This run uses the ASAP7 PDK with modified .lib files. The gates' delay, capacitance and power values were changed, so the results differ from those of the original ASAP7. The other PDK files (.lef, .gds, wire RC) are unchanged.

==> src/rtl/pipe_pkg.sv <==
// Shared definitions for the pipeline stage register: the state enum
// (EMPTY/FULL/SKID), the occupancy encodings and a state-to-occupancy helper.
package pipe_pkg;

    // Stage state; the value 2'd3 is never entered and is steered back to EMPTY.
    typedef enum logic [1:0] {
        ST_EMPTY = 2'd0,
        ST_FULL  = 2'd1,
        ST_SKID  = 2'd2
    } pipe_state_e;

    // Occupancy encodings, number of held beats.
    localparam logic [1:0] OCC_EMPTY = 2'd0;
    localparam logic [1:0] OCC_FULL  = 2'd1;
    localparam logic [1:0] OCC_SKID  = 2'd2;

    // Map a state to its occupancy encoding; unknown states read as empty.
    function automatic logic [1:0] occ_of_state(input pipe_state_e st);
        logic [1:0] occ;
        case (st)
            ST_EMPTY: occ = OCC_EMPTY;
            ST_FULL:  occ = OCC_FULL;
            ST_SKID:  occ = OCC_SKID;
            default:  occ = OCC_EMPTY;
        endcase
        return occ;
    endfunction

endpackage

==> src/rtl/pipe_sat_counter.sv <==
// Saturating up-counter used for the backpressure statistic. It counts
// cycles with inc high, sticks at all-ones, and clears only on reset.
module pipe_sat_counter
    import pipe_pkg::*;
#(
    parameter int WIDTH = 16
) (
    input  logic             clk,
    input  logic             reset,
    input  logic             inc,
    output logic [WIDTH-1:0] count
);

    localparam logic [WIDTH-1:0] CNT_MAX = {WIDTH{1'b1}};
    localparam logic [WIDTH-1:0] CNT_ONE = {{(WIDTH-1){1'b0}}, 1'b1};

    logic             at_max_s;
    logic [WIDTH-1:0] count_r;

    // Detect saturation so the counter never wraps.
    always_comb begin
        at_max_s = 1'b0;
        if (count_r == CNT_MAX) begin
            at_max_s = 1'b1;
        end else begin
            at_max_s = 1'b0;
        end
    end

    // Counter register: synchronous clear, increment until saturated.
    always_ff @(posedge clk) begin
        if (reset) begin
            count_r <= {WIDTH{1'b0}};
        end else if (inc && !at_max_s) begin
            count_r <= count_r + CNT_ONE;
        end else begin
            count_r <= count_r;
        end
    end

    assign count = count_r;

endmodule

==> src/rtl/pipe_stage_reg.sv <==
// Two-entry (main + skid) pipeline stage register with valid/ready on both
// sides. in_ready, out_valid and occupancy are registered copies derived from
// the next state, so no input reaches an output combinationally. out_data is
// the main register. Optional feature: define PIPE_STAGE_STATS_EN to add the
// stall_cnt port, a saturating count of cycles with out_valid & !out_ready.
module pipe_stage_reg
    import pipe_pkg::*;
#(
    parameter int DATA_W = 96,
    parameter int CNT_W  = 16
) (
    input  logic              clk,
    input  logic              reset,
    input  logic              flush,
    input  logic              in_valid,
    output logic              in_ready,
    input  logic [DATA_W-1:0] in_data,
    output logic              out_valid,
    input  logic              out_ready,
    output logic [DATA_W-1:0] out_data,
    output logic [1:0]        occupancy
`ifdef PIPE_STAGE_STATS_EN
    ,
    output logic [CNT_W-1:0]  stall_cnt
`endif
);

    pipe_state_e       state_r;
    pipe_state_e       next_state_s;
    logic [DATA_W-1:0] main_r;
    logic [DATA_W-1:0] skid_r;
    logic              in_ready_r;
    logic              out_valid_r;
    logic [1:0]        occupancy_r;

    logic              in_fire_s;
    logic              out_fire_s;
    logic              load_main_s;
    logic              load_skid_s;
    logic              skid_to_main_s;

    // Handshake fire terms, built only from registered ready/valid.
    always_comb begin
        in_fire_s  = in_valid & in_ready_r;
        out_fire_s = out_valid_r & out_ready;
    end

    // Next-state and datapath-enable decode; flush overrides every handshake
    // move and suppresses any load, so a same-cycle input beat is dropped.
    always_comb begin
        next_state_s   = state_r;
        load_main_s    = 1'b0;
        load_skid_s    = 1'b0;
        skid_to_main_s = 1'b0;
        if (flush) begin
            next_state_s = ST_EMPTY;
        end else begin
            case (state_r)
                ST_EMPTY: begin
                    if (in_fire_s) begin
                        load_main_s  = 1'b1;
                        next_state_s = ST_FULL;
                    end else begin
                        next_state_s = ST_EMPTY;
                    end
                end
                ST_FULL: begin
                    case ({in_fire_s, out_fire_s})
                        2'b11: begin
                            load_main_s  = 1'b1;
                            next_state_s = ST_FULL;
                        end
                        2'b10: begin
                            load_skid_s  = 1'b1;
                            next_state_s = ST_SKID;
                        end
                        2'b01: begin
                            next_state_s = ST_EMPTY;
                        end
                        default: begin
                            next_state_s = ST_FULL;
                        end
                    endcase
                end
                ST_SKID: begin
                    if (out_fire_s) begin
                        skid_to_main_s = 1'b1;
                        next_state_s   = ST_FULL;
                    end else begin
                        next_state_s = ST_SKID;
                    end
                end
                default: begin
                    next_state_s = ST_EMPTY;
                end
            endcase
        end
    end

    // State register plus registered status outputs derived from next state.
    always_ff @(posedge clk) begin
        if (reset) begin
            state_r     <= ST_EMPTY;
            in_ready_r  <= 1'b1;
            out_valid_r <= 1'b0;
            occupancy_r <= OCC_EMPTY;
        end else begin
            state_r     <= next_state_s;
            in_ready_r  <= (next_state_s != ST_SKID);
            out_valid_r <= (next_state_s != ST_EMPTY);
            occupancy_r <= occ_of_state(next_state_s);
        end
    end

    // Payload registers; flush changes only the state, never the data.
    always_ff @(posedge clk) begin
        if (reset) begin
            main_r <= {DATA_W{1'b0}};
            skid_r <= {DATA_W{1'b0}};
        end else begin
            if (load_main_s) begin
                main_r <= in_data;
            end else if (skid_to_main_s) begin
                main_r <= skid_r;
            end else begin
                main_r <= main_r;
            end
            if (load_skid_s) begin
                skid_r <= in_data;
            end else begin
                skid_r <= skid_r;
            end
        end
    end

    assign in_ready  = in_ready_r;
    assign out_valid = out_valid_r;
    assign out_data  = main_r;
    assign occupancy = occupancy_r;

`ifdef PIPE_STAGE_STATS_EN
    logic stall_inc_s;

    // A stall cycle is a held beat that downstream refuses.
    always_comb begin
        stall_inc_s = out_valid_r & ~out_ready;
    end

    pipe_sat_counter #(
        .WIDTH (CNT_W)
    ) u_stall_counter (
        .clk   (clk),
        .reset (reset),
        .inc   (stall_inc_s),
        .count (stall_cnt)
    );
`endif

endmodule
==> config.mk <==
export PLATFORM = asap7
export DESIGN_NAME = pipe_stage_reg
export DESIGN_NICKNAME = d
export VERILOG_FILES = /design/src/rtl/pipe_pkg.sv /design/src/rtl/pipe_sat_counter.sv /design/src/rtl/pipe_stage_reg.sv
export SDC_FILE = /design/constraint.sdc
export NUM_CORES = 1
export LEC_CHECK = 0
export BC_NLDM_LIB_FILES = /design/modified/asap7sc7p5t_AO_RVT_FF_nldm_211120.lib /design/modified/asap7sc7p5t_INVBUF_RVT_FF_nldm_220122.lib /design/modified/asap7sc7p5t_OA_RVT_FF_nldm_211120.lib /design/modified/asap7sc7p5t_SIMPLE_RVT_FF_nldm_211120.lib /design/modified/asap7sc7p5t_SEQ_RVT_FF_nldm_220123.lib
export BUFFER_PORTS_ARGS = -buffer_cell BUFx2_ASAP7_75t_R
export CAP_MARGIN = 20
export CELL_PAD_IN_SITES_DETAIL_PLACEMENT = 1
export CELL_PAD_IN_SITES_GLOBAL_PLACEMENT = 1
export CORE_UTILIZATION = 30
export CORNER = BC
export CTS_BUF_LIST = BUFx16f_ASAP7_75t_R
export DETAILED_ROUTE_END_ITERATION = 16
export PLACE_DENSITY = 0.64
export SLEW_MARGIN = 25
export SYNTH_ARGS = -nofsm -noshare
export SYNTH_HDL_FRONTEND = slang
export SYNTH_HIERARCHICAL = 1
export SYNTH_MINIMUM_KEEP_SIZE = 0
export SYNTH_SLANG_ARGS = --single-unit
export TNS_END_PERCENT = 50
==> constraint.sdc <==
# times in ps, capacitances in fF
create_clock -name clk -period 450 [get_ports clk]
set_clock_uncertainty 10 [all_clocks]
set_input_delay 90 -clock clk [delete_from_list [all_inputs] [get_ports clk]]
set_output_delay 90 -clock clk [all_outputs]
set_load 2 [all_outputs]
==> asap7_excerpts/config.mk <==
# From asap7/config.mk (excerpt)
# The design's config.mk overrides what is set with ?=.
export DONT_USE_CELLS          = *x1p*_ASAP7* *xp*_ASAP7*
export DONT_USE_CELLS          += SDF* ICG*
export PLACE_DENSITY ?= 0.60
export MIN_ROUTING_LAYER       ?= M2
export MIN_CLK_ROUTING_LAYER   ?= M4
export MAX_ROUTING_LAYER       ?= M7
==> asap7_excerpts/tech.lef <==
# From asap7/lef/asap7_tech_1x_201209.lef (excerpt)
LAYER M2
  TYPE ROUTING ;
  DIRECTION HORIZONTAL ;
  WIDTH 0.018 ;
  PITCH 0.045 0.036 ;
END M2
LAYER M3
  TYPE ROUTING ;
  DIRECTION VERTICAL ;
  PITCH 0.036 ;
  WIDTH 0.018 ;
END M3
LAYER M4
  TYPE ROUTING ;
  DIRECTION HORIZONTAL ;
  PITCH 0.048 ;
  WIDTH 0.024 ;
END M4
LAYER M5
  TYPE ROUTING ;
  DIRECTION VERTICAL ;
  PITCH 0.048 ;
  WIDTH 0.024 ;
END M5
LAYER M6
  TYPE ROUTING ;
  DIRECTION HORIZONTAL ;
  PITCH 0.064 ;
  WIDTH 0.032 ;
END M6
LAYER M7
  TYPE ROUTING ;
  DIRECTION VERTICAL ;
  PITCH 0.064 ;
  WIDTH 0.032 ;
  TYPE ROUTING ;
  DIRECTION VERTICAL ;
END M7
# From asap7/lef/asap7sc7p5t_28_R_1x_220121a.lef (excerpt)
SITE asap7sc7p5t
  CLASS CORE ;
  SIZE 0.054 BY 0.270 ;
END asap7sc7p5t
==> asap7_excerpts/setRC.tcl <==
# From asap7/setRC.tcl (excerpt)
# Resistance in kohm and capacitance in fF, per um of wire. Final timing uses extracted values instead.
set_layer_rc -layer M2 -resistance 4.62311E-02 -capacitance 1.84542E-01
set_layer_rc -layer M3 -resistance 3.63251E-02 -capacitance 1.53955E-01
set_layer_rc -layer M4 -resistance 2.03083E-02 -capacitance 1.89434E-01
set_layer_rc -layer M5 -resistance 1.93005E-02 -capacitance 1.71593E-01
set_layer_rc -layer M6 -resistance 1.18619E-02 -capacitance 1.76146E-01
set_layer_rc -layer M7 -resistance 1.25311E-02 -capacitance 1.47030E-01
set_wire_rc -signal -resistance 3.23151E-02 -capacitance 1.73323E-01
set_wire_rc -clock -resistance 5.13971E-02 -capacitance 1.44549E-01
==> asap7_excerpts/modified/cells.lib <==
/* modified .lib (not the original values) */
/* An excerpt, not the whole library; the values are the modified ones that the flow read. Cells:
   for some kinds of gate, the type with the most total area after synthesis of run 1. Some cells of
   the worst setup path after layout of run 1 are included. Delay tables are given for some arcs of
   that path, cut to the rows and columns near its slews and loads. Where several tables fit an
   arc's edges, the slowest sets its delay; tables that set no delay on this path are left out. The
   other tables are samples, cut to their first index points. All files have the units and
   conditions of the first. Everything else is left out. */
/* /design/modified/asap7sc7p5t_AO_RVT_FF_nldm_211120.lib (modified) */
library (asap7sc7p5t_AO_RVT_FF_nldm_211120) {
  delay_model : table_lookup;
  capacitive_load_unit (1,ff);
  leakage_power_unit : "1pW";
  time_unit : "1ps";
  voltage_unit : "1V";
  input_threshold_pct_fall : 50;
  input_threshold_pct_rise : 50;
  nom_voltage : 0.77;
  output_threshold_pct_fall : 50;
  output_threshold_pct_rise : 50;
  slew_lower_threshold_pct_fall : 10;
  slew_lower_threshold_pct_rise : 10;
  slew_upper_threshold_pct_fall : 90;
  slew_upper_threshold_pct_rise : 90;
  lu_table_template (delay_template_7x7_x1) {
    variable_1 : input_net_transition;
    variable_2 : total_output_net_capacitance;
  }
  cell (AO32x1_ASAP7_75t_R) {
    area : 0.11664;
    leakage_power () {
      value : 171.825;
    }
    pin (Y) {
      direction : output;
      function : "(A1 * A2 * A3) + (B1 * B2)";
      max_capacitance : 46.08;
      timing () {
        related_pin : "A3";
        timing_sense : positive_unate;
        timing_type : combinational;
        when : "(A1 * A2 * !B1 * !B2)";
        cell_rise (delay_template_7x7_x1) {
          index_1 ("40, 80, 160");
          index_2 ("0.72, 1.44, 2.88");
          values ( \
            "24.5776, 27.5437, 32.6401", \
            "27.6537, 30.7379, 35.9775", \
            "31.3917, 34.6596, 40.0658" \
          );
        }
      }
    }
    pin (A1) {
      direction : input;
      capacitance : 0.50034;
    }
    pin (A2) {
      direction : input;
      capacitance : 0.422763;
    }
    pin (A3) {
      direction : input;
      capacitance : 0.465703;
    }
    pin (B1) {
      direction : input;
      capacitance : 0.437318;
    }
    pin (B2) {
      direction : input;
      capacitance : 0.39878;
    }
  }
}
/* /design/modified/asap7sc7p5t_INVBUF_RVT_FF_nldm_220122.lib (modified) */
library (asap7sc7p5t_INVBUF_RVT_FF_nldm_211120) {
  lu_table_template (delay_template_7x7_x1) {
    variable_1 : input_net_transition;
    variable_2 : total_output_net_capacitance;
  }
  cell (BUFx2_ASAP7_75t_R) {
    area : 0.0729;
    leakage_power () {
      value : 176.567;
    }
    pin (Y) {
      direction : output;
      function : "A";
      max_capacitance : 92.16;
    }
    pin (A) {
      direction : input;
      capacitance : 0.484715;
    }
  }
  cell (BUFx6f_ASAP7_75t_R) {
    area : 0.1458;
    pin (Y) {
      direction : output;
      function : "A";
      max_capacitance : 184.32;
      timing () {
        related_pin : "A";
        timing_sense : positive_unate;
        timing_type : combinational;
        cell_fall (delay_template_7x7_x1) {
          index_1 ("10, 20, 40");
          index_2 ("92.16, 184.32");
          values ( \
            "59.0825, 101.991", \
            "62.7096, 105.627", \
            "68.3325, 111.176" \
          );
        }
      }
    }
    pin (A) {
      direction : input;
      capacitance : 1.11985;
    }
  }
  cell (INVx1_ASAP7_75t_R) {
    area : 0.04374;
    leakage_power () {
      value : 46.9673;
    }
    pin (Y) {
      direction : output;
      function : "!A";
      max_capacitance : 46.08;
      timing () {
        related_pin : "A";
        timing_sense : negative_unate;
        timing_type : combinational;
        cell_rise (delay_template_7x7_x1) {
          index_1 ("5, 10");
          index_2 ("0.72, 1.44");
          values ( \
            "6.94988, 9.59248", \
            "8.92764, 11.8428" \
          );
        }
      }
    }
    pin (A) {
      direction : input;
      capacitance : 0.642693;
    }
  }
}
/* /design/modified/asap7sc7p5t_OA_RVT_FF_nldm_211120.lib (modified) */
library (asap7sc7p5t_OA_RVT_FF_nldm_211120) {
  lu_table_template (delay_template_7x7_x1) {
    variable_1 : input_net_transition;
    variable_2 : total_output_net_capacitance;
  }
  power_lut_template (power_template_7x7_x1) {
    variable_1 : input_transition_time;
    variable_2 : total_output_net_capacitance;
  }
  cell (OA211x2_ASAP7_75t_R) {
    area : 0.11664;
    leakage_power () {
      value : 124.153;
    }
    pin (Y) {
      direction : output;
      function : "(A1 * B * C) + (A2 * B * C)";
      max_capacitance : 92.16;
      timing () {
        related_pin : "A1";
        timing_sense : positive_unate;
        timing_type : combinational;
        cell_rise (delay_template_7x7_x1) {
          index_1 ("5, 10, 20");
          index_2 ("1.44, 2.88");
          values ( \
            "28.6513, 32.9204", \
            "30.7525, 34.8799", \
            "34.7979, 39.0255" \
          );
        }
      }
      internal_power () {
        related_pin : "C";
        when : "(!A1 * A2 * B)";
        rise_power (power_template_7x7_x1) {
          index_1 ("5, 10");
          index_2 ("1.44, 2.88, 5.76");
          values ( \
            "0.307176, 0.315206, 0.327566", \
            "0.304328, 0.312086, 0.324552" \
          );
        }
      }
    }
    pin (A1) {
      direction : input;
      capacitance : 0.492461;
    }
    pin (A2) {
      direction : input;
      capacitance : 0.519081;
    }
    pin (B) {
      direction : input;
      capacitance : 0.397685;
    }
    pin (C) {
      direction : input;
      capacitance : 0.407008;
    }
  }
}
/* /design/modified/asap7sc7p5t_SIMPLE_RVT_FF_nldm_211120.lib (modified) */
library (asap7sc7p5t_SIMPLE_RVT_FF_nldm_250407) {
  lu_table_template (delay_template_7x7) {
    variable_1 : input_net_transition;
    variable_2 : total_output_net_capacitance;
  }
  power_lut_template (power_template_7x7) {
    variable_1 : input_transition_time;
    variable_2 : total_output_net_capacitance;
  }
  cell (AND3x1_ASAP7_75t_R) {
    area : 0.08748;
    cell_leakage_power : 112.844;
    leakage_power () {
      value : 112.844;
    }
    pin (Y) {
      direction : output;
      function : "(A * B * C)";
      max_capacitance : 46.08;
    }
    pin (A) {
      direction : input;
      capacitance : 0.489991;
    }
    pin (B) {
      direction : input;
      capacitance : 0.459335;
    }
    pin (C) {
      direction : input;
      capacitance : 0.484063;
    }
  }
  cell (AND4x1_ASAP7_75t_R) {
    area : 0.10206;
    pin (Y) {
      direction : output;
      function : "(A * B * C * D)";
      max_capacitance : 46.08;
      timing () {
        related_pin : "A";
        timing_sense : positive_unate;
        timing_type : combinational;
        cell_rise (delay_template_7x7) {
          index_1 ("40, 80, 160");
          index_2 ("5.76, 11.52");
          values ( \
            "44.2873, 60.3581", \
            "49.8446, 66.2814", \
            "58.1834, 74.3718" \
          );
        }
      }
    }
    pin (A) {
      direction : input;
      capacitance : 0.493193;
    }
    pin (B) {
      direction : input;
      capacitance : 0.460394;
    }
    pin (C) {
      direction : input;
      capacitance : 0.459083;
    }
    pin (D) {
      direction : input;
      capacitance : 0.472542;
    }
  }
  cell (NAND2x1_ASAP7_75t_R) {
    area : 0.08748;
    cell_leakage_power : 116.106;
    leakage_power () {
      value : 116.106;
    }
    pin (Y) {
      direction : output;
      function : "(!A) + (!B)";
      max_capacitance : 46.08;
      internal_power () {
        related_pin : "B";
        rise_power (power_template_7x7) {
          index_1 ("5, 10, 20");
          index_2 ("0.72, 1.44, 2.88");
          values ( \
            "0.243452, 0.266172, 0.28696", \
            "0.222043, 0.241755, 0.264682", \
            "0.214474, 0.226266, 0.242087" \
          );
        }
      }
    }
    pin (A) {
      direction : input;
      capacitance : 0.863184;
    }
    pin (B) {
      direction : input;
      capacitance : 0.86444;
    }
  }
  cell (NAND2x2_ASAP7_75t_R) {
    area : 0.1458;
    pin (Y) {
      direction : output;
      function : "(!A) + (!B)";
      max_capacitance : 92.16;
      timing () {
        related_pin : "B";
        timing_sense : negative_unate;
        timing_type : combinational;
        cell_fall (delay_template_7x7) {
          index_1 ("20, 40, 80");
          index_2 ("1.44, 2.88, 5.76, 11.52");
          values ( \
            "9.65648, 12.7358, 17.62, 25.4247", \
            "11.5481, 15.6624, 22.1509, 32.2031", \
            "13.4164, 18.7589, 27.4662, 40.8552" \
          );
        }
      }
    }
    pin (A) {
      direction : input;
      capacitance : 1.67927;
    }
    pin (B) {
      direction : input;
      capacitance : 1.77741;
    }
  }
  cell (NOR2x1_ASAP7_75t_R) {
    area : 0.08748;
    cell_leakage_power : 64.6808;
    leakage_power () {
      value : 64.6808;
    }
    pin (Y) {
      direction : output;
      function : "(!A * !B)";
      max_capacitance : 46.08;
      timing () {
        related_pin : "A";
        timing_sense : negative_unate;
        timing_type : combinational;
        cell_rise (delay_template_7x7) {
          index_1 ("5, 10, 20");
          index_2 ("0.72, 1.44, 2.88");
          values ( \
            "7.82545, 10.0042, 14.2655", \
            "9.23107, 11.4793, 15.762", \
            "11.042, 13.7225, 18.4812" \
          );
        }
      }
    }
    pin (A) {
      direction : input;
      capacitance : 0.849763;
    }
    pin (B) {
      direction : input;
      capacitance : 0.861268;
    }
  }
  cell (OR2x2_ASAP7_75t_R) {
    area : 0.08748;
    cell_leakage_power : 176.218;
    leakage_power () {
      value : 176.218;
    }
    pin (Y) {
      direction : output;
      function : "(A) + (B)";
      max_capacitance : 92.16;
      timing () {
        related_pin : "A";
        timing_sense : positive_unate;
        timing_type : combinational;
        cell_rise (delay_template_7x7) {
          index_1 ("5, 10, 20");
          index_2 ("1.44, 2.88, 5.76");
          values ( \
            "12.4268, 14.4759, 18.0883", \
            "13.7846, 15.8284, 19.4475", \
            "16.3437, 18.3875, 21.9969" \
          );
        }
      }
    }
    pin (A) {
      direction : input;
      capacitance : 0.401883;
    }
    pin (B) {
      direction : input;
      capacitance : 0.400429;
    }
  }
}
/* /design/modified/asap7sc7p5t_SEQ_RVT_FF_nldm_220123.lib (modified) */
library (asap7sc7p5t_SEQ_RVT_FF_nldm_220123) {
  lu_table_template (delay_template_7x7) {
    variable_1 : input_net_transition;
    variable_2 : total_output_net_capacitance;
  }
  power_lut_template (passive_power_template_7x1) {
    variable_1 : input_transition_time;
  }
  cell (DFFHQNx1_ASAP7_75t_R) {
    area : 0.2916;
    leakage_power () {
      value : 275.777;
    }
    pin (QN) {
      direction : output;
      function : "IQN";
      max_capacitance : 46.08;
      timing () {
        related_pin : "CLK";
        timing_sense : non_unate;
        timing_type : rising_edge;
        cell_rise (delay_template_7x7) {
          index_1 ("10, 20");
          index_2 ("2.88, 5.76, 11.52");
          values ( \
            "57.2939, 69.1721, 89.9349", \
            "60.6719, 72.5254, 93.2695" \
          );
        }
      }
    }
    pin (CLK) {
      direction : input;
      capacitance : 0.53767;
      internal_power () {
        when : "(!D * !QN)";
        fall_power (passive_power_template_7x1) {
          index_1 ("5, 10, 20");
          values ( \
            "0.729938, 0.724046, 0.718802" \
          );
        }
      }
    }
    pin (D) {
      direction : input;
      capacitance : 0.639991;
    }
    ff (IQN,IQNN) {
      clocked_on : "CLK";
      next_state : "!D";
    }
  }
}
The following results are with the modified .lib, not the original.
The excerpt's cells in the synthesized netlist of run 1
{"lib_cell": "DFFHQNx1", "count": 198, "total_area_um2": 57.737}
{"lib_cell": "NAND2x1", "count": 191, "total_area_um2": 16.709}
{"lib_cell": "OA211x2", "count": 99, "total_area_um2": 11.547}
{"lib_cell": "OR2x2", "count": 93, "total_area_um2": 8.136}
{"lib_cell": "AO32x1", "count": 53, "total_area_um2": 6.182}
{"lib_cell": "INVx1", "count": 107, "total_area_um2": 4.680}
{"lib_cell": "BUFx2", "count": 44, "total_area_um2": 3.208}
{"lib_cell": "AND3x1", "count": 7, "total_area_um2": 0.612}
{"lib_cell": "BUFx6f", "count": 4, "total_area_um2": 0.583}
{"lib_cell": "AND4x1", "count": 2, "total_area_um2": 0.204}
{"lib_cell": "NAND2x2", "count": 1, "total_area_um2": 0.146}
{"lib_cell": "NOR2x1", "count": 1, "total_area_um2": 0.087}
{"lib_cell": "other types (14)", "count": 89, "total_area_um2": 9.914}
{"lib_cell": "all cells", "count": 889, "total_area_um2": 119.746}

Cell delays on the worst setup path of the routed design of run 1
With extracted wires. A load is pins plus wire; the timer also models wire resistance, so a delay can differ from the table's value at that load.
{"block": "layout_path_start", "path_type": "register to register", "launch_clk_at_ps": 53.8}
{"lib_cell": "DFFHQNx1", "arc": "CLK->QN", "edges": "rise->rise", "input_wire_delay_ps": 0.0, "in_slew_ps": 12.7, "fanout": 7, "load_cap_fF": 4.15, "cell_delay_ps": 63.3}
{"lib_cell": "AND4x1", "arc": "A->Y", "edges": "rise->rise", "input_wire_delay_ps": 0.3, "in_slew_ps": 44.2, "fanout": 8, "load_cap_fF": 7.88, "cell_delay_ps": 50.2}
{"lib_cell": "NAND2x2", "arc": "B->Y", "edges": "rise->fall", "input_wire_delay_ps": 1.3, "in_slew_ps": 55.9, "fanout": 4, "load_cap_fF": 3.42, "cell_delay_ps": 18.2}
{"lib_cell": "BUFx6f", "arc": "A->Y", "edges": "fall->fall", "input_wire_delay_ps": 0.3, "in_slew_ps": 25.5, "fanout": 133, "load_cap_fF": 103.76, "cell_delay_ps": 42.0}
{"lib_cell": "NAND2x1", "arc": "B->Y", "edges": "fall->rise", "input_wire_delay_ps": 60.9, "in_slew_ps": 212.1, "fanout": 1, "load_cap_fF": 0.69, "cell_delay_ps": 37.2}
{"lib_cell": "AO32x1", "arc": "A3->Y", "edges": "rise->rise", "input_wire_delay_ps": 0.1, "in_slew_ps": 40.7, "fanout": 1, "load_cap_fF": 0.70, "cell_delay_ps": 24.5}
{"block": "layout_capture", "t_arrival_ps": 352.1, "required_ps": 481.5, "slack_ps": 129.4}

The following results are with the modified .lib, not the original.
==> results of run 1 <==
routing by layer:
metal / routed length, µm / part of all wire (%) / track usage [%]
M7: 0 / 0 / 0
M6: 0 / 0 / 0
M5: 127 / 4.7 / 2.47
M4: 212 / 7.8 / 3.05
M3: 1230 / 45 / 13.0
M2: 1150 / 42 / 15.3
cell families after synthesis:
group,count (synthesis),share of synthesized area [%]
simple gates,301,22.1
buf+inv,184,9.30
flops,198,48.2
compound gates,206,20.4
worst paths after layout:
| check | endpoint | startpoint |
|---|---|---|
| setup / recovery | out_data[38]$_SDFFE_PP0P_ | state_r[1]$_SDFF_PP0_ |
| setup reg to reg | out_data[38]$_SDFFE_PP0P_ | state_r[1]$_SDFF_PP0_ |
| hold / removal | state_r[1]$_SDFF_PP0_ | reset |
| hold reg to reg | out_data[37]$_SDFFE_PP0P_ | out_data[37]$_SDFFE_PP0P_ |
critical path, cell delays in order, from the launching register on:
cell	delay, ps
DFFHQNx1	63
AND4x1	50
NAND2x2	18
BUFx6f	42
NAND2x1	37
AO32x1	25
placed cells by master (no fill, tap or decap), types with 6 or more instances in the layout:
master,n
OR2x2,93
BUFx2,200
BUFx3,9
BUFx16f,21
AND3x1,6
NAND2x1,190
OA211x2,99
AO32x2,40
INVx1,106
DFFHQNx1,198
AO32x1,53
report_power, final:
group          total (mW)  switching [mW]  internal (mW)
Combinational       0.162          0.0739         0.0884
Sequential          0.704         0.00893          0.695
Clock               0.707           0.294          0.413
stage by stage:
| step | worst slack [ps] | utilization [%] | total power [mW] | instance area, µm² |
|---|---|---|---|---|
| final | 129 | 36.1 | 1.57 | 142 |
| after global routing | 115 | 36.1 | 1.62 | 142 |
| after CTS | 117 | 36.1 | 1.59 | 142 |
| after detailed placement | 61.5 | 34.1 | 0.888 | 134 |
| after global placement | 62.8 | 34.1 | 0.888 | 134 |
| after floorplan | 175 | - | 0.841 | 120 |
flip-flops by register name (all words and copies together) (netlist names):
signal     cells
occupancy      2
skid_r        96
state_r        2
out_valid      1
in_ready       1
out_data      96
cell type report:
class | instances | share of cell area, %
tap | 146 | 3.00
sequential | 198 | 40.7
clock inverter | 11 | 0.904
multi-input combinational | 507 | 35.9
clock buffer | 21 | 4.75
timing repair buffer | 214 | 11.3
inverter | 109 | 3.40
==> results.cfg, run 1 <==
[run_status]
status = finished, final reports clean

[critical_path]
crit_arrival_ps = 352
crit_fanout = 133
reg2reg_slack_ps = 129
startpoint_type = register
required_ps = 481
ff2ff_path_depth = 5
crit_path_end_kind = register
path_class = register to register

[placement]
place.gp.congestion = 0.517
io_buffers = 200
dp_cells = 1174
dp_hpwl_um = 1760

[clock_network]
holdBufCountCts = 0
path_clk_slew_ps = 13
clock_sinks = 198
cts_tree = built
clockBufferDepth = 2
clk_latency_ps = 57
cts_root_buf = BUFx16f
cts_made_buffers = 17
cts_resized = 0
cts_setup_buffers = 0
htree_levels = 4

[sta]
slew_headroom_pct = 29.7
finalCriticalPeriod_ps = 321
whs_ps = 40.1
worst_pin_slew_ps = 225
hold_viol = 0
grt_setup_unrepaired = false
fin_tns_setup_ps = 0
max_freq_mhz = 3120
final_max_slew_viol_count = 0
setup_viol = 0
timing.final.crit_share_pct = 71.2

[layout]
drive_gt1_share_pct = 46.4
fill_cells = 2269
synthToLayoutAreaGrowth_pct = 18.5
multi_input_area_um2 = 50.9
seq_area_um2 = 57.7
finalNonFillerCells = 1206
antennaDiodeCount = 0
fin_nets = 1148

[global_routing]
grt_pass1_wl_um = 4230
grt_use_total_pct = 6.88
grt-ovfl-total = 0
grt_max_degree = 134
grt_pass1_vias = 8054

[route]
drt_iter0_drc = 128
wl_per_cell_um = 2.26
drtAntennaViolNets = 0
wirelength_um = 2720
drtPass1Iterations = 3
detail_route.vias_per_cell = 6.83
drcViolationCount = 0
vias = 8242

[worst_hold_path]
holdPathStages = 2
hp-class = primary input to register

[floorplan]
chipHeight_um = 22.0
num_io_pins = 201
dieArea_um2 = 483
core_um2 = 393
row_count = 73
initial_core_util_pct = 30.5
die_x_um = 22.0

[synthesis]
synth_cell_types = 26
syn_area_um2 = 120
yosys_warnings = 32
synth.top_cell.area_share_pct = 48.2
yosysSeqAreaShare_pct = 48.2
ys_ff_latch = 198
yosysMostFrequentCell = DFFHQNx1
syn_nets = 990
synth_top_area_cell = DFFHQNx1
synth_area_leaders = DFFHQNx1, NAND2x1, OA211x2, OR2x2, AO32x1
postSynthCellCount = 889
synth_flop_cell = DFFHQNx1
synth_commonest_cells = DFFHQNx1, NAND2x1, INVx1, OA211x2, OR2x2
synth.avg_cell_area_um2 = 0.135
synth-async-reset-ratio_pct = 0

[power]
p_leak_nw = 167
ir_worst_vdd_mv = 4.06
power_density_nw_per_um2 = 11100

[run]
cap_violations = 0
Power figures use the tool's default switching activity.
==> run 2, diff against run 1 <==
PLACE_DENSITY = 0.66   (was 0.64)
clock period = 280 ps   (was 450 ps; I/O delays follow)
The following results are with the modified .lib, not the original.
==> results.cfg, run 2 (synthesized netlist as in run 1, its figures left out) <==
[sta]
worst_pin_slew_ps = 64.7
slew_headroom_pct = 79.8
grt_setup_unrepaired = false
setup_slack_ps = 33.4
final_max_slew_viol_count = 0
finalCriticalPeriod_ps = 247
setup_viol = 0
max_freq_mhz = 4060
fin_tns_setup_ps = 0
timing.final.crit_share_pct = 88.1
whs_ps = 16.0
hold_viol = 0

[critical_path]
startpoint_type = register
crit_start = out_valid$_SDFF_PP0_
critPathSlowestCell = DFFHQNx1
ff2ff_path_depth = 6
crit_chain = INVx2, AO21x2, NAND2x2, AND3x2, BUFx3, AO32x2
crit_arrival_ps = 279
cp_slowest_stage_delay_ps = 56
r2r_start = out_valid$_SDFF_PP0_
reg2reg_slack_ps = 33
crit_end = out_data[58]$_SDFFE_PP0P_
timing.rr.end = out_data[58]$_SDFFE_PP0P_
path_class = register to register
required_ps = 312
crit_path_end_kind = register
crit_fanout = 32

[power]
swShare_pct = 23.8
ir_worst_vdd_mv = 5.50
p_leak_nw = 177
comb_power_share_pct = 10.1
p_clk_share_pct = 45.6
switching_power_mw = 0.610
power_density_nw_per_um2 = 17500
seqPwrFrac_pct = 44.2
p_int_mw = 1.95

[route]
drtPass1Iterations = 3
drtAntennaViolNets = 0
detail_route.vias_per_cell = 6.83
wirelength_um = 2740
wl_per_cell_um = 2.22
dr_wl_m4_um = 205
vias = 8418
routed.top_layer = M5
wl_m2_um = 1150
drt_iter0_drc = 210
m3_length_um = 1250
drcViolationCount = 0

[global_routing]
grt-ovfl-total = 0
grt_pass1_vias = 8215
grt_max_degree = 59
grt_use_total_pct = 6.95
grt_pass1_wl_um = 4230

[floorplan]
initial_core_util_pct = 30.5
dieArea_um2 = 483
chipHeight_um = 22.0
die_x_um = 22.0
num_io_pins = 201
core_um2 = 393
row_count = 73

[run]
cap_violations = 0

[clock_network]
cts_resized = 0
cts_root_buf = BUFx16f
clock_sinks = 198
cts_made_buffers = 17
cts_tree = built
clk_latency_ps = 54
htree_levels = 4
clockBufferDepth = 2
path_clk_slew_ps = 12

[layout]
synthToLayoutAreaGrowth_pct = 22.0
mostFrequentLayoutCell = BUFx2
final_cell_mix = BUFx2, DFFHQNx1, NAND2x1
fill_cells = 2220
drive_gt1_share_pct = 47.7
antennaDiodeCount = 0
fin_nets = 1174

[run_status]
status = finished, final reports clean

[placement]
io_buffers = 200
dp_slack_ps = 15.3
dp_hpwl_um = 1880
place.gp.congestion = 0.529

[worst_hold_path]
hp-class = primary input to register
[run 2: changes by cell type in the layout (fill, tap and decap cells not counted), sizes merged]
cell / previous run / this run
INV: 119 / 114
CKINVDC: 1 / 5
BUF: 235 / 262
[run 2: worst max-delay path, delay by kind of cell, from the launching register on]
kind / cells / cell delay (ps)
simple gates: 2 / 45
compound gates: 2 / 68
flops: 1 / 56
buf+inv: 2 / 52
[run 2: how the worst min path moves through the flow]
stage	endpoint	slack, ps	from	cells past startpoint
3_3_place_gp	out_data[39]$_SDFFE_PP0P_	46	out_data[39]$_SDFFE_PP0P_	2
3_5_place_dp	out_data[43]$_SDFFE_PP0P_	46	out_data[43]$_SDFFE_PP0P_	2
6_report	state_r[1]$_SDFF_PP0_	16	flush	3
5_1_grt	state_r[1]$_SDFF_PP0_	13	flush	3
2_1_floorplan	state_r[1]$_SDFF_PP0_	51	state_r[1]$_SDFF_PP0_	2
4_1_cts	state_r[1]$_SDFF_PP0_	3	flush	3
[run 2: power groups by stage]
| stage | registers (mW) | logic [mW] | clock network (mW) |
|---|---|---|---|
| after floorplan | 1.17 | 0.187 | 0 |
| after global placement | 1.17 | 0.261 | 0 |
| after detailed placement | 1.17 | 0.262 | 0 |
| after CTS | 1.13 | 0.263 | 1.19 |
| after global routing | 1.13 | 0.276 | 1.22 |
| final | 1.13 | 0.260 | 1.17 |
[run 2: layout make-up]
cell class / instances / area [µm²] / share of cell area, %
flip-flops and latches: 198 / 57.7 / 39.5
multi-input cells: 507 / 50.9 / 34.9
clock inverters: 10 / 2.06 / 1.41
clock buffers: 22 / 7.06 / 4.83
inverters: 109 / 4.83 / 3.30
repair buffers: 240 / 19.2 / 13.2
well taps: 146 / 4.26 / 2.91
[run 2: metal layers]
layer / up-vias / global-route usage, %
M1: 3371 / -
M2: 4536 / 15.5
M3: 379 / 13.2
M4: 132 / 2.72
M5: 0 / 2.72
M6: 0 / 0
M7: - / 0
[run 2: what timing repair did]
item,CTS,global route
endpoints found under the hold margin,2,0
hold buffers,1,0
setup buffers,0,0
[run 2: metrics by stage]
| step | util [%] | power, mW | area, µm² | std cells |
|---|---|---|---|---|
| 5_1_grt | 37.2 | 2.62 | 146 | 1232 |
| 6_report | 37.2 | 2.56 | 146 | 1232 |
| 4_1_cts | 37.2 | 2.59 | 146 | 1232 |
| 3_3_place_gp | 34.9 | 1.43 | 137 | 1199 |
| 2_1_floorplan | - | 1.35 | 120 | 889 |
| 3_5_place_dp | 34.9 | 1.43 | 137 | 1199 |
==> run 3, diff against run 2 <==
GPL_ROUTABILITY_DRIVEN = 0   (was unset)
PLACE_DENSITY = 0.64   (was 0.66)
clock period = 240 ps   (was 280 ps; I/O delays follow)
The following results are with the modified .lib, not the original.
==> results.cfg, run 3 (synthesized netlist as in run 1, its figures left out) <==
[floorplan]
die_x_um = 22.0
dieArea_um2 = 483
num_io_pins = 201
core_um2 = 393
initial_core_util_pct = 30.5
row_count = 73
chipHeight_um = 22.0

[route]
drcViolationCount = 0
detail_route.vias_per_cell = 6.80
drtAntennaViolNets = 0
drtPass1Iterations = 3
wl_per_cell_um = 2.24
wirelength_um = 2810
drt_iter0_drc = 158
vias = 8552

[clock_network]
cts_root_buf = BUFx16f
htree_levels = 4
clk_latency_ps = 57
clock_sinks = 198
cts_tree = built
cts_made_buffers = 17
path_clk_slew_ps = 12
holdBufCountCts = 0
clockBufferDepth = 2

[global_routing]
grt_pass1_wl_um = 4270
grt-ovfl-total = 0
grt_pass1_vias = 8284
grt_max_degree = 49
grt_use_total_pct = 6.98

[sta]
timing.final.crit_share_pct = 97.8
max_freq_mhz = 4260
setup_slack_ps = 5.32
slew_headroom_pct = 79.7
grt_setup_unrepaired = true
hold_viol = 0
setup_viol = 0
final_max_slew_viol_count = 0
finalCriticalPeriod_ps = 235
worst_pin_slew_ps = 65.0

[placement]
io_buffers = 200
dp_slack_ps = -12.0
dp_hpwl_um = 2000
postPlaceCellArea_um2 = 139

[layout]
fill_cells = 2277
multi_input_area_um2 = 51.1
mostFrequentLayoutCell = BUFx2
seq_area_um2 = 57.7
synthToLayoutAreaGrowth_pct = 23.8
final_cell_mix = BUFx2, DFFHQNx1, NAND2x1
drive_gt1_share_pct = 49.0
antennaDiodeCount = 0
fin_nets = 1200
fin_area_um2 = 148

[critical_path]
required_ps = 271
crit_arrival_ps = 265
crit_path_end_kind = register
crit_fanout = 9
startpoint_type = register
path_class = register to register

[power]
p_clk_share_pct = 42.9
comb_power_share_pct = 11.1
power_density_nw_per_um2 = 19400
ir_worst_vdd_mv = 6.51
switching_power_mw = 0.673
p_int_mw = 2.20
seqPwrFrac_pct = 46.0
p_leak_nw = 189
swShare_pct = 23.4

[run_status]
status = finished, final reports clean

[run]
cap_violations = 0

[worst_hold_path]
hp-class = primary input to register
-- run 3: cell count changes in the layout (fill, tap and decap cells not counted), moves of 2 or more --
cell          delta
BUFx3           +10
BUFx12f          +8
BUFx4f           +5
BUFx4            +3
CKINVDCx6p67     -3
INVx2            +3
BUFx16f          -2
CKINVDCx5p33     -2
INVx1            +2
NAND2x1          -2
NAND2x2          +2
-- run 3: layout make-up --
class,count,area share [%]
flip-flops and latches,198,39.0
multi-input cells,507,34.5
repair buffers,266,15.6
clock buffers,20,4.33
inverters,109,3.26
well taps,146,2.87
clock inverters,11,0.492
-- run 3: timing repair --
action / CTS / global route
resized for setup: 2 / 29
gates cloned: 0 / 6
hold endpoints to repair: 0 / 0
pin swaps: 0 / 4
setup endpoints to repair: 7 / 135
setup buffers: 0 / 2
-- run 3: power groups by stage --
stage	Sequential (mW)	Combinational, mW	Clock, mW
global route	1.32	0.339	1.30
detailed placement	1.36	0.314	0
floorplan	1.36	0.220	0
global placement	1.36	0.313	0
CTS	1.32	0.315	1.26
finish	1.32	0.319	1.23
-- run 3: critical path, stage by stage, from the launching register on --
cell	delay, ps
DFFHQNx1	56
INVx1	18
OA21x2	31
NAND2x2	15
BUFx12f	24
BUFx3	23
NAND2x1	11
OA211x2	31
-- run 3: final timing paths --
check | start | to | slack, ps | cells after the start
max | state_r[0]$_SDFF_PP0_ | skid_r[19]$_SDFFE_PP0P_ | 5 | 7
min | reset | state_r[1]$_SDFF_PP0_ | 7 | 3
max reg2reg | state_r[0]$_SDFF_PP0_ | skid_r[19]$_SDFFE_PP0P_ | 5 | 7
min reg2reg | out_data[47]$_SDFFE_PP0P_ | out_data[47]$_SDFFE_PP0P_ | 46 | 2
-- run 3: stage by stage --
stage                     utilization [%]  instances  power, mW  hold WS, ps  TNS (ps)
final                                37.7       1257       2.87         6.58         0
after CTS                            37.1       1249       2.89         5.55    -0.174
after global placement               35.3       1218       1.67         46.0      -867
after global routing                 37.7       1257       2.96         2.28      -126
after detailed placement             35.3       1218       1.68         46.4     -1096
after floorplan                         -        889       1.58         45.6     -55.6
-- run 3: per-layer routing --
layer | wire length [µm] | global-route usage [%]
M5 | 119 | 2.64
M4 | 210 | 2.88
M3 | 1290 | 13.1
M2 | 1200 | 15.6
M6 | 0 | 0
M7 | 0 | 0
